## config.mk

```make
export PLATFORM = asap7
export DESIGN_NAME = mem_stage
export DESIGN_NICKNAME = d
export VERILOG_FILES = /design/src/rtl/mem_stage.sv
export SDC_FILE = /design/constraint.sdc
export NUM_CORES = 1
export LEC_CHECK = 0
export BUFFER_PORTS_ARGS = -buffer_cell BUFx4_ASAP7_75t_R
export CAP_MARGIN = 5
export CORE_MARGIN = 1
export CORE_UTILIZATION = 44
export CORNER = TC
export CTS_CLUSTER_SIZE = 30
export DETAILED_ROUTE_END_ITERATION = 8
export GPL_TIMING_DRIVEN = 0
export PLACE_DENSITY = 0.7
export SLEW_MARGIN = 40
export SYNTH_ARGS = -nofsm -noshare
export SYNTH_HDL_FRONTEND = slang
export SYNTH_SLANG_ARGS = --single-unit
```

## constraint.sdc

```tcl
# times in ps, capacitances in fF
create_clock -name clk -period 870 [get_ports clk]
set_input_delay 43.5 -clock clk [delete_from_list [all_inputs] [get_ports clk]]
set_output_delay 43.5 -clock clk [all_outputs]
set_load 1 [all_outputs]
```

## src/rtl/mem_stage.sv

```systemverilog
// Memory-access pipeline stage: holds one instruction, runs a valid/data_ok bus
// access for loads and stores, and aligns/extends load data for writeback.
module mem_stage #(
    parameter int XLEN   = 64,
    parameter int REG_AW = 5
) (
    input  logic              clk,
    input  logic              reset,
    input  logic              in_valid,
    output logic              in_ready,
    input  logic [XLEN-1:0]   in_pc,
    input  logic [XLEN-1:0]   in_alu,
    input  logic [XLEN-1:0]   in_sdata,
    input  logic [REG_AW-1:0] in_dst,
    input  logic              in_regwrite,
    input  logic              in_memread,
    input  logic              in_memwrite,
    input  logic [2:0]        in_funct3,
    output logic              dreq_valid,
    output logic [XLEN-1:0]   dreq_addr,
    output logic [2:0]        dreq_size,
    output logic [7:0]        dreq_strobe,
    output logic [XLEN-1:0]   dreq_data,
    input  logic              dresp_data_ok,
    input  logic [XLEN-1:0]   dresp_data,
    output logic              out_valid,
    input  logic              out_ready,
    output logic [XLEN-1:0]   out_pc,
    output logic [REG_AW-1:0] out_dst,
    output logic              out_regwrite,
    output logic [XLEN-1:0]   out_data,
    output logic              out_misalign,
    output logic              fwd_valid,
    output logic [REG_AW-1:0] fwd_dst,
    output logic [XLEN-1:0]   fwd_data
);

    typedef enum logic [1:0] {IDLE, ACCESS, DONE} state_t;

    state_t state, state_nxt;

    logic [XLEN-1:0]   stage_pc;
    logic [XLEN-1:0]   stage_alu;
    logic [XLEN-1:0]   stage_sdata;
    logic [XLEN-1:0]   stage_data;
    logic [REG_AW-1:0] stage_dst;
    logic              stage_regwrite;
    logic              stage_memread;
    logic              stage_memwrite;
    logic [2:0]        stage_funct3;
    logic              stage_misalign;

    logic              accept;
    logic              in_mem;
    logic              in_misalign;
    logic [XLEN-1:0]   load_shifted;
    logic [XLEN-1:0]   load_ext;
    logic              load_sign;
    logic [7:0]        strobe_base;

    assign in_ready = (state == IDLE) || (state == DONE && out_ready);
    assign accept   = in_valid && in_ready;
    assign in_mem   = in_memread || in_memwrite;

    always_comb begin
        in_misalign = 1'b0;
        case (in_funct3[1:0])
            2'd0: in_misalign = 1'b0;
            2'd1: in_misalign = in_alu[0];
            2'd2: in_misalign = |in_alu[1:0];
            2'd3: in_misalign = |in_alu[2:0];
            default: in_misalign = 1'b0;
        endcase
    end

    always_ff @(posedge clk or posedge reset) begin
        if (reset) begin
            state <= IDLE;
        end else begin
            state <= state_nxt;
        end
    end

    always_comb begin
        state_nxt = state;
        case (state)
            IDLE: begin
                if (accept) state_nxt = (in_mem && !in_misalign) ? ACCESS : DONE;
            end
            ACCESS: begin
                if (dresp_data_ok) state_nxt = DONE;
            end
            DONE: begin
                if (accept) state_nxt = (in_mem && !in_misalign) ? ACCESS : DONE;
                else if (out_ready) state_nxt = IDLE;
            end
            default: state_nxt = IDLE;
        endcase
    end

    // Load data: move the addressed lane to bit 0, then sign/zero extend by size.
    assign load_shifted = dresp_data >> {stage_alu[2:0], 3'b000};
    assign load_sign    = ~stage_funct3[2];

    always_comb begin
        load_ext = load_shifted;
        case (stage_funct3[1:0])
            2'd0: load_ext = {{(XLEN-8){load_sign & load_shifted[7]}}, load_shifted[7:0]};
            2'd1: load_ext = {{(XLEN-16){load_sign & load_shifted[15]}}, load_shifted[15:0]};
            2'd2: load_ext = {{(XLEN-32){load_sign & load_shifted[31]}}, load_shifted[31:0]};
            default: load_ext = load_shifted;
        endcase
    end

    always_comb begin
        strobe_base = 8'h00;
        case (stage_funct3[1:0])
            2'd0: strobe_base = 8'h01;
            2'd1: strobe_base = 8'h03;
            2'd2: strobe_base = 8'h0F;
            default: strobe_base = 8'hFF;
        endcase
    end

    // Misalignment is resolved at capture so the DONE record is already final.
    always_ff @(posedge clk or posedge reset) begin
        if (reset) begin
            stage_pc       <= '0;
            stage_alu      <= '0;
            stage_sdata    <= '0;
            stage_data     <= '0;
            stage_dst      <= '0;
            stage_regwrite <= 1'b0;
            stage_memread  <= 1'b0;
            stage_memwrite <= 1'b0;
            stage_funct3   <= '0;
            stage_misalign <= 1'b0;
        end else if (accept) begin
            stage_pc       <= in_pc;
            stage_alu      <= in_alu;
            stage_sdata    <= in_sdata;
            stage_data     <= in_alu;
            stage_dst      <= in_dst;
            stage_regwrite <= in_regwrite && !(in_mem && in_misalign);
            stage_memread  <= in_memread;
            stage_memwrite <= in_memwrite;
            stage_funct3   <= in_funct3;
            stage_misalign <= in_mem && in_misalign;
        end else if (state == ACCESS && dresp_data_ok) begin
            stage_data <= stage_memread ? load_ext : stage_alu;
        end
    end

    assign dreq_valid  = (state == ACCESS);
    assign dreq_addr   = dreq_valid ? stage_alu : '0;
    assign dreq_size   = dreq_valid ? {1'b0, stage_funct3[1:0]} : 3'd0;
    assign dreq_strobe = (dreq_valid && stage_memwrite) ? (strobe_base << stage_alu[2:0]) : 8'h00;
    assign dreq_data   = (dreq_valid && stage_memwrite) ? (stage_sdata << {stage_alu[2:0], 3'b000}) : '0;

    assign out_valid    = (state == DONE);
    assign out_pc       = stage_pc;
    assign out_dst      = stage_dst;
    assign out_regwrite = stage_regwrite;
    assign out_data     = stage_data;
    assign out_misalign = stage_misalign;

    assign fwd_valid = (state == DONE) && stage_regwrite && (stage_dst != '0);
    assign fwd_dst   = stage_dst;
    assign fwd_data  = stage_data;

endmodule

```

== After elaboration in Yosys (flattened, before gate mapping) ==
Cells that the tools add are included.

* Bits in registers: 270
* Input port bits: 272
* Logic and storage cells: 65

* Equal/unequal tests: 10
* Shift operators: 3
* Muxes and demuxes: 16
* Bitwise operators: 4
* Reductions and logical operators: 21

{| class="wikitable"
|+ Operators with widths
! kind !! count
|-
| $mux 64 || 5
|-
| $pmux 64 s3 || 1
|-
| $shl 64x6->64 || 1
|-
| $shr 64x6->64 || 1
|-
| $pmux 8 s3 || 1
|-
| $mux 2 || 6
|-
| $logic_and 1x1->1 || 9
|-
| $eq 2x2->1 const B || 4
|-
| $mux 8 || 1
|-
| $shl 8x3->8 || 1
|-
| $eq 2x1->1 const B || 3
|-
| $logic_not 2->1 || 3
|-
| $pmux 2 s3 || 1
|-
| $reduce_bool 5->1 || 1
|-
| $pmux 1 s4 || 1
|-
| $and 1x1->1 || 3
|-
| $ne 3x1->1 const B || 1
|-
| $reduce_and 3->1 || 1
|-
| $reduce_or 3->1 || 1
|-
| $logic_not 1->1 || 2
|-
| $logic_or 1x1->1 || 2
|-
| $ne 2x1->1 const B || 1
|-
| $ne 2x2->1 const B || 1
|-
| $reduce_bool 2->1 || 1
|-
| other kinds (2) || 2
|}

== Longest topological paths before layout ==
Gate-level depths: netlist (run 1).

* Depth after elaboration: 7
* Gate-level depth with buffers: 9
* Gate-level depth less buffers: 6

== Least setup slack after synthesis (run 1) ==
Ideal clock, no wire load.

* Kind: flip-flop to output port
* Start: register stage_alu[0]
* End: output port dreq_data[56]
* Arrival: 300.1 ps
* Setup slack: 526.4 ps
* Cell stages (with the launch flop): 8
* Buffers on the path: 4
* Cells stage by stage: DFFASRHQNx1 > BUFx3 > BUFx2 > BUFx2 > BUFx2 > OA211x2 > AO21x1 > OA211x2

* Longest elaborated chain between the ends: 2

{| class="wikitable"
|+ RTL lines
! item !! line !! text
|-
| start, declared || 43 || <nowiki>logic [XLEN-1:0] stage_alu;</nowiki>
|-
| start signal, assigned || 140 || <nowiki>stage_alu <= in_alu;</nowiki>
|-
| $shl 64x6->64 || 158 || <nowiki>assign dreq_data = (dreq_valid && stage_memwrite) ? (stage_sdata << {stage_alu[2:0], 3'b000}) : '0;</nowiki>
|-
| $mux 64 || 158 ||
|-
| end, declared || 23 || <nowiki>output logic [XLEN-1:0] dreq_data,</nowiki>
|}

No other way between the ends.

== Worst setup path after layout (run 1) ==
* Start: register stage_alu[0]
* End: output port dreq_data[59]

Same word-level chain as after synthesis.

==> results of run 1 <==
[worst max-delay path: stages, from the launching register on]
cell and delay, ps:
DFFASRHQNx1_ASAP7_75t_R 80, BUFx3_ASAP7_75t_R 39, BUFx2_ASAP7_75t_R 41, BUFx2_ASAP7_75t_R 47
BUFx2_ASAP7_75t_R 43, OA211x2_ASAP7_75t_R 41, AO21x1_ASAP7_75t_R 27, OA211x2_ASAP7_75t_R 35
BUFx4_ASAP7_75t_R 28
[layout make-up]
cell class,count,area [um^2]
well taps,180,5.249
fillers,3335,224.7
clock inverters,3,0.5395
inverters,228,10.06
multi-input cells,1303,133.2
repair buffers,842,81.36
plain buffers,236,17.47
tie cells,271,11.85
clock buffers,24,6.255
flip-flops and latches,270,102.4
[kinds of logic after synthesis]
kind of cell | count (synthesis) | share of synthesized area
simple gates | 578 | 0.1933
flops | 270 | 0.3889
compound gates | 725 | 0.3130
other cells | 2 | 0.0003324
buf+inv | 464 | 0.1044
[state kept, by name, summed over array words and instances, names as in the netlist]
signal and count:
stage_sdata 64, fwd_data 64, stage_memwrite 1, out_regwrite 1, state 2, out_pc 64
stage_funct3 3, out_misalign 1, stage_memread 1, stage_alu 64, fwd_dst 5
[layer usage]
metal | up-vias | part of all wire | wire length (um) | GRT usage
M7 | - | 0 | 0 | 0
M5 | 0 | 0.058 | 604 | 0.05939
M3 | 2777 | 0.47 | 4923 | 0.3473
M2 | 13900 | 0.31 | 3216 | 0.3691
M4 | 515 | 0.16 | 1685 | 0.07016
M1 | 8837 | - | - | -
M6 | 0 | 0 | 0 | 0
[power breakdown]
group	internal (uW)	switching, uW
combinational	551	507
clock	153	137
sequential	478	70.4
[metrics by stage]
| step | utilization | power (uW) | TNS [ps] | setup WS, ps |
|---|---|---|---|---|
| after floorplan | - | 1230 | 0 | 80.49 |
| after global placement | 0.5786 | 1575 | -41736 | -181.1 |
| after detailed placement | 0.5830 | 1580 | 0 | 454.8 |
| after CTS | 0.6188 | 1882 | 0 | 358.3 |
| after global routing | 0.6211 | 1942 | 0 | 342.8 |
| final | 0.6211 | 1897 | 0 | 350.7 |
[how the worst max path moves through the flow]
| stage | slack, ps | endpoint | startpoint | depth (start not counted) |
|---|---|---|---|---|
| after floorplan | 80 | fwd_data[0] | reset | 1 |
| after global placement | -181 | out_pc[8] | reset | 2 |
| after detailed placement | 455 | dreq_data[58] | stage_alu[0] | 8 |
| after CTS | 358 | dreq_data[57] | stage_alu[0] | 8 |
| after global routing | 343 | dreq_data[57] | stage_alu[0] | 8 |
| final | 351 | dreq_data[59] | stage_alu[0] | 8 |
[cell usage after synthesis]
| library cell | number | area, um^2 |
|---|---|---|
| BUFx2_ASAP7_75t_R | 226 | 16.48 |
| INVx1_ASAP7_75t_R | 226 | 9.885 |
| OA21x2_ASAP7_75t_R | 243 | 24.80 |
| NOR3x2_ASAP7_75t_R | 1 | 0.2916 |
| OR4x1_ASAP7_75t_R | 5 | 0.5103 |
| OA22x2_ASAP7_75t_R | 40 | 5.832 |
| AO221x1_ASAP7_75t_R | 40 | 5.832 |
| BUFx3_ASAP7_75t_R | 8 | 0.6998 |
| OR2x2_ASAP7_75t_R | 140 | 12.25 |
| AO22x2_ASAP7_75t_R | 1 | 0.1458 |
| OAI22x1_ASAP7_75t_R | 3 | 0.4374 |
| AOI211x1_ASAP7_75t_R | 11 | 1.925 |
| AO22x1_ASAP7_75t_R | 46 | 6.036 |
| TIELOx1_ASAP7_75t_R | 1 | 0.04374 |
| AOI21x1_ASAP7_75t_R | 62 | 7.232 |
| AO222x2_ASAP7_75t_R | 15 | 2.624 |
| NAND2x1_ASAP7_75t_R | 161 | 14.08 |
| AND2x2_ASAP7_75t_R | 94 | 8.223 |
| OA222x2_ASAP7_75t_R | 1 | 0.1750 |
| TIEHIx1_ASAP7_75t_R | 1 | 0.04374 |
| AO211x2_ASAP7_75t_R | 5 | 1.166 |
| NOR2x1_ASAP7_75t_R | 77 | 6.736 |
| INVx2_ASAP7_75t_R | 1 | 0.05832 |
| AO32x2_ASAP7_75t_R | 1 | 0.1312 |
| AO32x1_ASAP7_75t_R | 10 | 1.166 |
| AOI22x1_ASAP7_75t_R | 2 | 0.2916 |
| INVx3_ASAP7_75t_R | 1 | 0.07290 |
| OA211x2_ASAP7_75t_R | 94 | 10.96 |
| BUFx6f_ASAP7_75t_R | 2 | 0.2916 |
| AO21x1_ASAP7_75t_R | 140 | 12.25 |
| AOI221x1_ASAP7_75t_R | 1 | 0.2041 |
| DFFASRHQNx1_ASAP7_75t_R | 270 | 102.4 |
| AND5x1_ASAP7_75t_R | 1 | 0.1166 |
| OR3x1_ASAP7_75t_R | 28 | 2.449 |
| OAI21x1_ASAP7_75t_R | 10 | 1.166 |
| AND3x1_ASAP7_75t_R | 71 | 6.211 |
[timing repair]
item	in CTS	in global routing
gates resized for setup	0	0
hold endpoints to repair	197	19
endpoints found under the setup margin	0	0
setup buffers	0	0
hold buffers	198	19
==> impl_metrics.xml, run 1 <==
<?xml version="1.0" encoding="UTF-8"?>
<metrics>
  <group name="detailed_routing">
    <metric name="wl_per_cell" unit="um">3.107</metric>
    <metric name="via_count" unit="">26030</metric>
    <metric name="firstDrtPassIters" unit="">5</metric>
    <metric name="route.detailed.drc" unit="">0</metric>
    <metric name="ant_nets" unit="">0</metric>
    <metric name="drtIter0Drc" unit="">640</metric>
    <metric name="wirelength" unit="um">10430</metric>
    <metric name="via_per_inst" unit="">7.754</metric>
  </group>
  <group name="floorplan">
    <metric name="floorplan.die.width" unit="um">26.46</metric>
    <metric name="row_count" unit="">90</metric>
    <metric name="top_level_pins" unit="">619</metric>
    <metric name="die_h" unit="um">26.46</metric>
    <metric name="dieArea" unit="um^2">699.9</metric>
    <metric name="coreArea" unit="um^2">593.1</metric>
    <metric name="initial_core_util" unit="">0.4437</metric>
  </group>
  <group name="sta">
    <metric name="hold_violations" unit="">0</metric>
    <metric name="final-max-slew-violation-count" unit="">0</metric>
    <metric name="final_period_minus_worst_setup_slack" unit="ps">519.3</metric>
    <metric name="hold-worst-slack" unit="ps">2.073</metric>
    <metric name="finClkSkew" unit="ps">9.388</metric>
    <metric name="post-route-period-util" unit="">0.5969</metric>
    <metric name="timing.slew.headroom" unit="">0.6925</metric>
    <metric name="fmaxAchievable" unit="GHz">1.926</metric>
    <metric name="worst_margin_pin_slew" unit="ps">98.41</metric>
    <metric name="rsz0062_at_grt" unit="">no</metric>
    <metric name="setup-violations-final" unit="">0</metric>
  </group>
  <group name="setup_path">
    <metric name="worst-path-max-fanout" unit="">10</metric>
    <metric name="cp-end-kind" unit="">output port</metric>
    <metric name="reg2reg_depth" unit="">8</metric>
    <metric name="worst_r2r_dst" unit="">fwd_data[34]</metric>
    <metric name="timing.critical_path.required" unit="ps">827</metric>
    <metric name="worstPathArrival" unit="ps">476</metric>
    <metric name="rrSetupSlack" unit="ps">484</metric>
    <metric name="r2r-start" unit="">stage_alu[1]</metric>
    <metric name="class_of_the_most_critical_setup_path" unit="">reg -&gt; out</metric>
    <metric name="worstSetupStartpointType" unit="">register</metric>
  </group>
  <group name="finish">
    <metric name="fin_nets" unit="">3441</metric>
    <metric name="finish.cell_count_without_fillers" unit="">3357</metric>
    <metric name="most_common_cell_after_layout_fill_and_taps_aside" unit="">BUFx4_ASAP7_75t_R</metric>
    <metric name="n_antenna_cell" unit="">0</metric>
    <metric name="layout-drive-gt1-share" unit="">0.5486</metric>
    <metric name="final_design_area_no_fill" unit="um^2">368.4</metric>
    <metric name="area_delta_synth_final" unit="%">39.98</metric>
    <metric name="commonest_cells_after_routing_fill_and_taps_aside" unit="">BUFx4_ASAP7_75t_R (617), BUFx2_ASAP7_75t_R (444), DFFASRHQNx1_ASAP7_75t_R (270), TIEHIx1_ASAP7_75t_R (270), OA21x2_ASAP7_75t_R (243)</metric>
  </group>
  <group name="hold_path">
    <metric name="timing.hold.worst_endpoint" unit="">stage_alu[29]</metric>
    <metric name="hold_path.startpoint" unit="">in_alu[29]</metric>
    <metric name="hold_path.class" unit="">in -&gt; reg</metric>
    <metric name="min_delay_path_depth" unit="">3</metric>
  </group>
  <group name="synth">
    <metric name="netlist_area" unit="um^2">263.2</metric>
    <metric name="postSynthRegisterBits" unit="">270</metric>
    <metric name="yosys_warnings" unit="">1</metric>
    <metric name="synth.yosys.seq_area_share" unit="">0.3889</metric>
    <metric name="yosysUniqueCellTypes" unit="">36</metric>
    <metric name="synthesis.area_per_instance" unit="um^2">0.1291</metric>
    <metric name="syn-instance-count" unit="">2039</metric>
  </group>
  <group name="clocking">
    <metric name="cts.sink_count" unit="">270</metric>
    <metric name="tritoncts.num_buffers" unit="">17</metric>
    <metric name="cts_tree" unit="">built</metric>
    <metric name="htree_levels" unit="">1</metric>
    <metric name="clock_root_buffer" unit="">BUFx8_ASAP7_75t_R</metric>
    <metric name="clkTransAtPathRegs" unit="ps">19</metric>
    <metric name="cts_max_path_buffers" unit="">3</metric>
    <metric name="worstSkewPairLatency" unit="ps">88</metric>
  </group>
  <group name="grt">
    <metric name="track_usage" unit="">0.1722</metric>
    <metric name="grt_first_pass_wirelength" unit="um">14660</metric>
    <metric name="global_route.overflow_total" unit="">0</metric>
    <metric name="grt_max_degree" unit="">38</metric>
    <metric name="first_global_vias" unit="">22910</metric>
  </group>
  <group name="place">
    <metric name="placement.io_buffers" unit="">617</metric>
    <metric name="placed_cells" unit="">3113</metric>
    <metric name="detailedPlacementHpwl" unit="um">8330</metric>
    <metric name="place.gp.congestion" unit="">0.6759</metric>
    <metric name="dpl_cell_area" unit="um^2">345.8</metric>
  </group>
  <group name="outcome">
    <metric name="outcome" unit="">finished clean</metric>
  </group>
  <group name="pwr">
    <metric name="power_density" unit="mW/mm^2">5148</metric>
    <metric name="vdd_ir_drop_max" unit="V">0.002407</metric>
    <metric name="p_leak" unit="uW">0.3125</metric>
  </group>
  <group name="run">
    <metric name="max-cap-violations" unit="">0</metric>
  </group>
</metrics>
No activity file was read; power rests on OpenSTA's default activity.
==> inputs of run 2 (changes only) <==
--- a/config.mk
+++ b/config.mk
@@ -5,6 +5,7 @@
 export SDC_FILE = /design/constraint.sdc
 export NUM_CORES = 1
 export LEC_CHECK = 0
+export ABC_AREA = 1
 export BUFFER_PORTS_ARGS = -buffer_cell BUFx4_ASAP7_75t_R
 export CAP_MARGIN = 5
 export CORE_MARGIN = 1
==> constraint.sdc (replaced) <==
# times in ps, capacitances in fF
create_clock -name clk -period 520 [get_ports clk]
set_input_delay 26 -clock clk [delete_from_list [all_inputs] [get_ports clk]]
set_output_delay 26 -clock clk [all_outputs]
set_load 1 [all_outputs]
==> impl_metrics.xml, run 2 <==
<?xml version="1.0" encoding="UTF-8"?>
<metrics>
  <group name="outcome">
    <metric name="outcome" unit="">finished clean</metric>
  </group>
  <group name="synth">
    <metric name="yosysUniqueCellTypes" unit="">30</metric>
    <metric name="ys_async_sr_fraction" unit="">1.000</metric>
    <metric name="synthDominantCellAreaShare" unit="">0.3809</metric>
    <metric name="postSynth.topFlopCell" unit="">DFFASRHQNx1_ASAP7_75t_R</metric>
    <metric name="synth_commonest_cells" unit="">AO21x1_ASAP7_75t_R (344), INVx1_ASAP7_75t_R (289), AND3x1_ASAP7_75t_R (280)</metric>
    <metric name="synth.top_cells.by_area" unit="">DFFASRHQNx1_ASAP7_75t_R (38%), AO21x1_ASAP7_75t_R (11%), AND3x1_ASAP7_75t_R (9.1%)</metric>
    <metric name="synthesis.area_per_instance" unit="um^2">0.1235</metric>
    <metric name="yosys_warnings" unit="">1</metric>
    <metric name="syn-instance-count" unit="">2176</metric>
    <metric name="netlist_area" unit="um^2">268.7</metric>
    <metric name="most_frequent_cell_after_synthesis" unit="">AO21x1_ASAP7_75t_R</metric>
    <metric name="yosys.area.top_type" unit="">DFFASRHQNx1_ASAP7_75t_R</metric>
    <metric name="synth.yosys.seq_area_share" unit="">0.3809</metric>
    <metric name="postSynthRegisterBits" unit="">270</metric>
  </group>
  <group name="grt">
    <metric name="first_global_vias" unit="">25360</metric>
    <metric name="grt_max_degree" unit="">62</metric>
    <metric name="grt_first_pass_wirelength" unit="um">15140</metric>
    <metric name="track_usage" unit="">0.1741</metric>
    <metric name="global_route.overflow_total" unit="">0</metric>
  </group>
  <group name="finish">
    <metric name="most_common_cell_after_layout_fill_and_taps_aside" unit="">BUFx2_ASAP7_75t_R</metric>
    <metric name="n_antenna_cell" unit="">0</metric>
    <metric name="fin_nets" unit="">3791</metric>
    <metric name="layout-drive-gt1-share" unit="">0.4265</metric>
    <metric name="commonest_cells_after_routing_fill_and_taps_aside" unit="">BUFx2_ASAP7_75t_R (677), BUFx4_ASAP7_75t_R (617), AO21x1_ASAP7_75t_R (344)</metric>
    <metric name="fillCellCount" unit="">3200</metric>
    <metric name="multi_input_comb_area" unit="um^2">133.6</metric>
    <metric name="finish.cell_count_without_fillers" unit="">3711</metric>
    <metric name="sequential_cell_area" unit="um^2">102.4</metric>
    <metric name="final_util" unit="">0.6426</metric>
    <metric name="area_delta_synth_final" unit="%">45.01</metric>
  </group>
  <group name="sta">
    <metric name="fmaxAchievable" unit="GHz">2.053</metric>
    <metric name="rsz0062_at_grt" unit="">no</metric>
    <metric name="setup_tns" unit="ps">0</metric>
    <metric name="worst_slack" unit="ps">32.82</metric>
    <metric name="post-route-period-util" unit="">0.9369</metric>
    <metric name="hold_violations" unit="">0</metric>
    <metric name="worst_margin_pin_slew" unit="ps">134.8</metric>
    <metric name="timing.slew.headroom" unit="">0.5789</metric>
    <metric name="setup-violations-final" unit="">0</metric>
    <metric name="final_period_minus_worst_setup_slack" unit="ps">487.2</metric>
    <metric name="finClkSkew" unit="ps">10.30</metric>
    <metric name="final-max-slew-violation-count" unit="">0</metric>
    <metric name="hold-worst-slack" unit="ps">1.739</metric>
  </group>
  <group name="place">
    <metric name="detailedPlacementHpwl" unit="um">8327</metric>
    <metric name="placed_cells" unit="">3249</metric>
    <metric name="placement.io_buffers" unit="">617</metric>
    <metric name="place_ws" unit="ps">133.3</metric>
    <metric name="place.gp.congestion" unit="">0.6849</metric>
  </group>
  <group name="setup_path">
    <metric name="worst_r2r_dst" unit="">fwd_data[14]</metric>
    <metric name="timing.critical_path.required" unit="ps">494</metric>
    <metric name="worstPathArrival" unit="ps">461</metric>
    <metric name="worst-path-max-fanout" unit="">10</metric>
    <metric name="timing.critical_path.cells" unit="">BUFx6f, BUFx4f, NAND2x1, INVx1, BUFx2, AND3x1, AO32x1, BUFx4</metric>
    <metric name="worstSetupStartpointType" unit="">register</metric>
    <metric name="rrSetupSlack" unit="ps">116</metric>
    <metric name="critPathBufInv" unit="">5</metric>
    <metric name="worst_path_dominant_cell_family" unit="">buffers and inverters</metric>
    <metric name="cp-end-kind" unit="">output port</metric>
    <metric name="class_of_the_most_critical_setup_path" unit="">reg -&gt; out</metric>
    <metric name="setup.worst_path.start" unit="">stage_alu[0]</metric>
    <metric name="critical_path_depth" unit="">8</metric>
    <metric name="critical_path.endpoint" unit="">dreq_data[33]</metric>
    <metric name="reg2reg_depth" unit="">9</metric>
    <metric name="cpMaxStageDelayCell" unit="">DFFASRHQNx1_ASAP7_75t_R</metric>
    <metric name="cpPeakStageDelay" unit="ps">85</metric>
    <metric name="r2r-start" unit="">state[0]</metric>
  </group>
  <group name="clocking">
    <metric name="cts_tree" unit="">built</metric>
    <metric name="post-cts-setup-buffers" unit="">0</metric>
    <metric name="cts_max_path_buffers" unit="">3</metric>
    <metric name="clock_root_buffer" unit="">BUFx8_ASAP7_75t_R</metric>
    <metric name="tritoncts.num_buffers" unit="">18</metric>
    <metric name="htree_levels" unit="">1</metric>
    <metric name="worstSkewPairLatency" unit="ps">94</metric>
    <metric name="clkTransAtPathRegs" unit="ps">18</metric>
    <metric name="cts.sink_count" unit="">270</metric>
    <metric name="cts_resized" unit="">0</metric>
  </group>
  <group name="pwr">
    <metric name="power_density" unit="mW/mm^2">8997</metric>
    <metric name="vdd_ir_drop_max" unit="V">0.002984</metric>
    <metric name="p_leak" unit="uW">0.3114</metric>
  </group>
  <group name="floorplan">
    <metric name="row_count" unit="">91</metric>
    <metric name="initial_core_util" unit="">0.4431</metric>
    <metric name="die_h" unit="um">26.71</metric>
    <metric name="floorplan.die.width" unit="um">26.71</metric>
    <metric name="top_level_pins" unit="">619</metric>
    <metric name="dieArea" unit="um^2">713.5</metric>
    <metric name="coreArea" unit="um^2">606.3</metric>
  </group>
  <group name="detailed_routing">
    <metric name="wirelength" unit="um">10630</metric>
    <metric name="drtIter0Drc" unit="">639</metric>
    <metric name="via_count" unit="">27680</metric>
    <metric name="wl_per_cell" unit="um">2.864</metric>
    <metric name="detailroute.wirelength.m4" unit="um">1691</metric>
    <metric name="firstDrtPassIters" unit="">5</metric>
    <metric name="m3_routed_wirelength" unit="um">5067</metric>
    <metric name="route.detailed.drc" unit="">0</metric>
    <metric name="m2_routed_wirelength_after_detailed_routing" unit="um">3231</metric>
    <metric name="ant_nets" unit="">0</metric>
    <metric name="via_per_inst" unit="">7.460</metric>
  </group>
  <group name="hold_path">
    <metric name="hold_path.startpoint" unit="">dresp_data[56]</metric>
    <metric name="hold_path.class" unit="">in -&gt; reg</metric>
  </group>
  <group name="run">
    <metric name="max-cap-violations" unit="">0</metric>
  </group>
</metrics>
==> run 2: worst min path at each step <==
stage | endpoint | slack [ps] | cells after the start
2_1_floorplan | out_regwrite | 29 | 2
3_3_place_gp | out_regwrite | 56 | 3
3_5_place_dp | out_regwrite | 55 | 3
4_1_cts | fwd_data[3] | 0.06 | 5
5_1_grt | fwd_data[43] | 0.3 | 5
6_report | fwd_data[40] | 2 | 5
==> run 2: repair_timing <==
item	CTS	global route
endpoints found under the setup margin	0	0
hold endpoints to repair	329	4
hold buffers	430	2
==> run 2: per-layer routing <==
layer / part of all wire / up-vias / global-route usage
M5: 0.059 / 9 / 0.05843
M7: 0 / - / 0
M2: 0.30 / 14720 / 0.3666
M1: - / 9649 / -
M4: 0.16 / 489 / 0.07227
M3: 0.48 / 2814 / 0.3570
M6: 0.00047 / 0 / 0
==> run 2: per-stage QoR <==
step / cell area, um^2 / power (uW)
global route: 389.6 / 3597
global placement: 348.8 / 2898
detailed placement: 351.0 / 2916
floorplan: 280.5 / 2263
finish: 389.6 / 3505
CTS: 389.5 / 3477
==> run 2: final cells by class <==
type / count / area share
plain buffers: 262 / 0.05067
clock buffers: 25 / 0.01658
clock inverters: 5 / 0.001684
inverters: 294 / 0.03353
multi-input cells: 1348 / 0.3428
flip-flops and latches: 270 / 0.2627
well taps: 182 / 0.01362
tie cells: 271 / 0.03042
repair buffers: 1054 / 0.2481
==> run 2: power by group <==
| group | switching (uW) | total (uW) | internal, uW | leakage (uW) |
|---|---|---|---|---|
| sequential | 94.0 | 910 | 816 | 0.0464 |
| clock | 231 | 494 | 263 | 0.0105 |
| combinational | 1130 | 2100 | 970 | 0.255 |
| total | 1460 | 3510 | 2050 | 0.311 |
==> run 2: logic make-up after synthesis <==
kind of cell / share of synthesized area
flops: 0.3809
compound gates: 0.2911
buf+inv: 0.1217
simple gates: 0.2059
other cells: 0.0003256
==> run 2: worst min-delay path, cell delays in order <==
cell	delay [ps]
BUFx4_ASAP7_75t_R	24
AOI22x1_ASAP7_75t_R	19
OAI21x1_ASAP7_75t_R	13
NOR3x1_ASAP7_75t_R	16
OAI21x1_ASAP7_75t_R	10
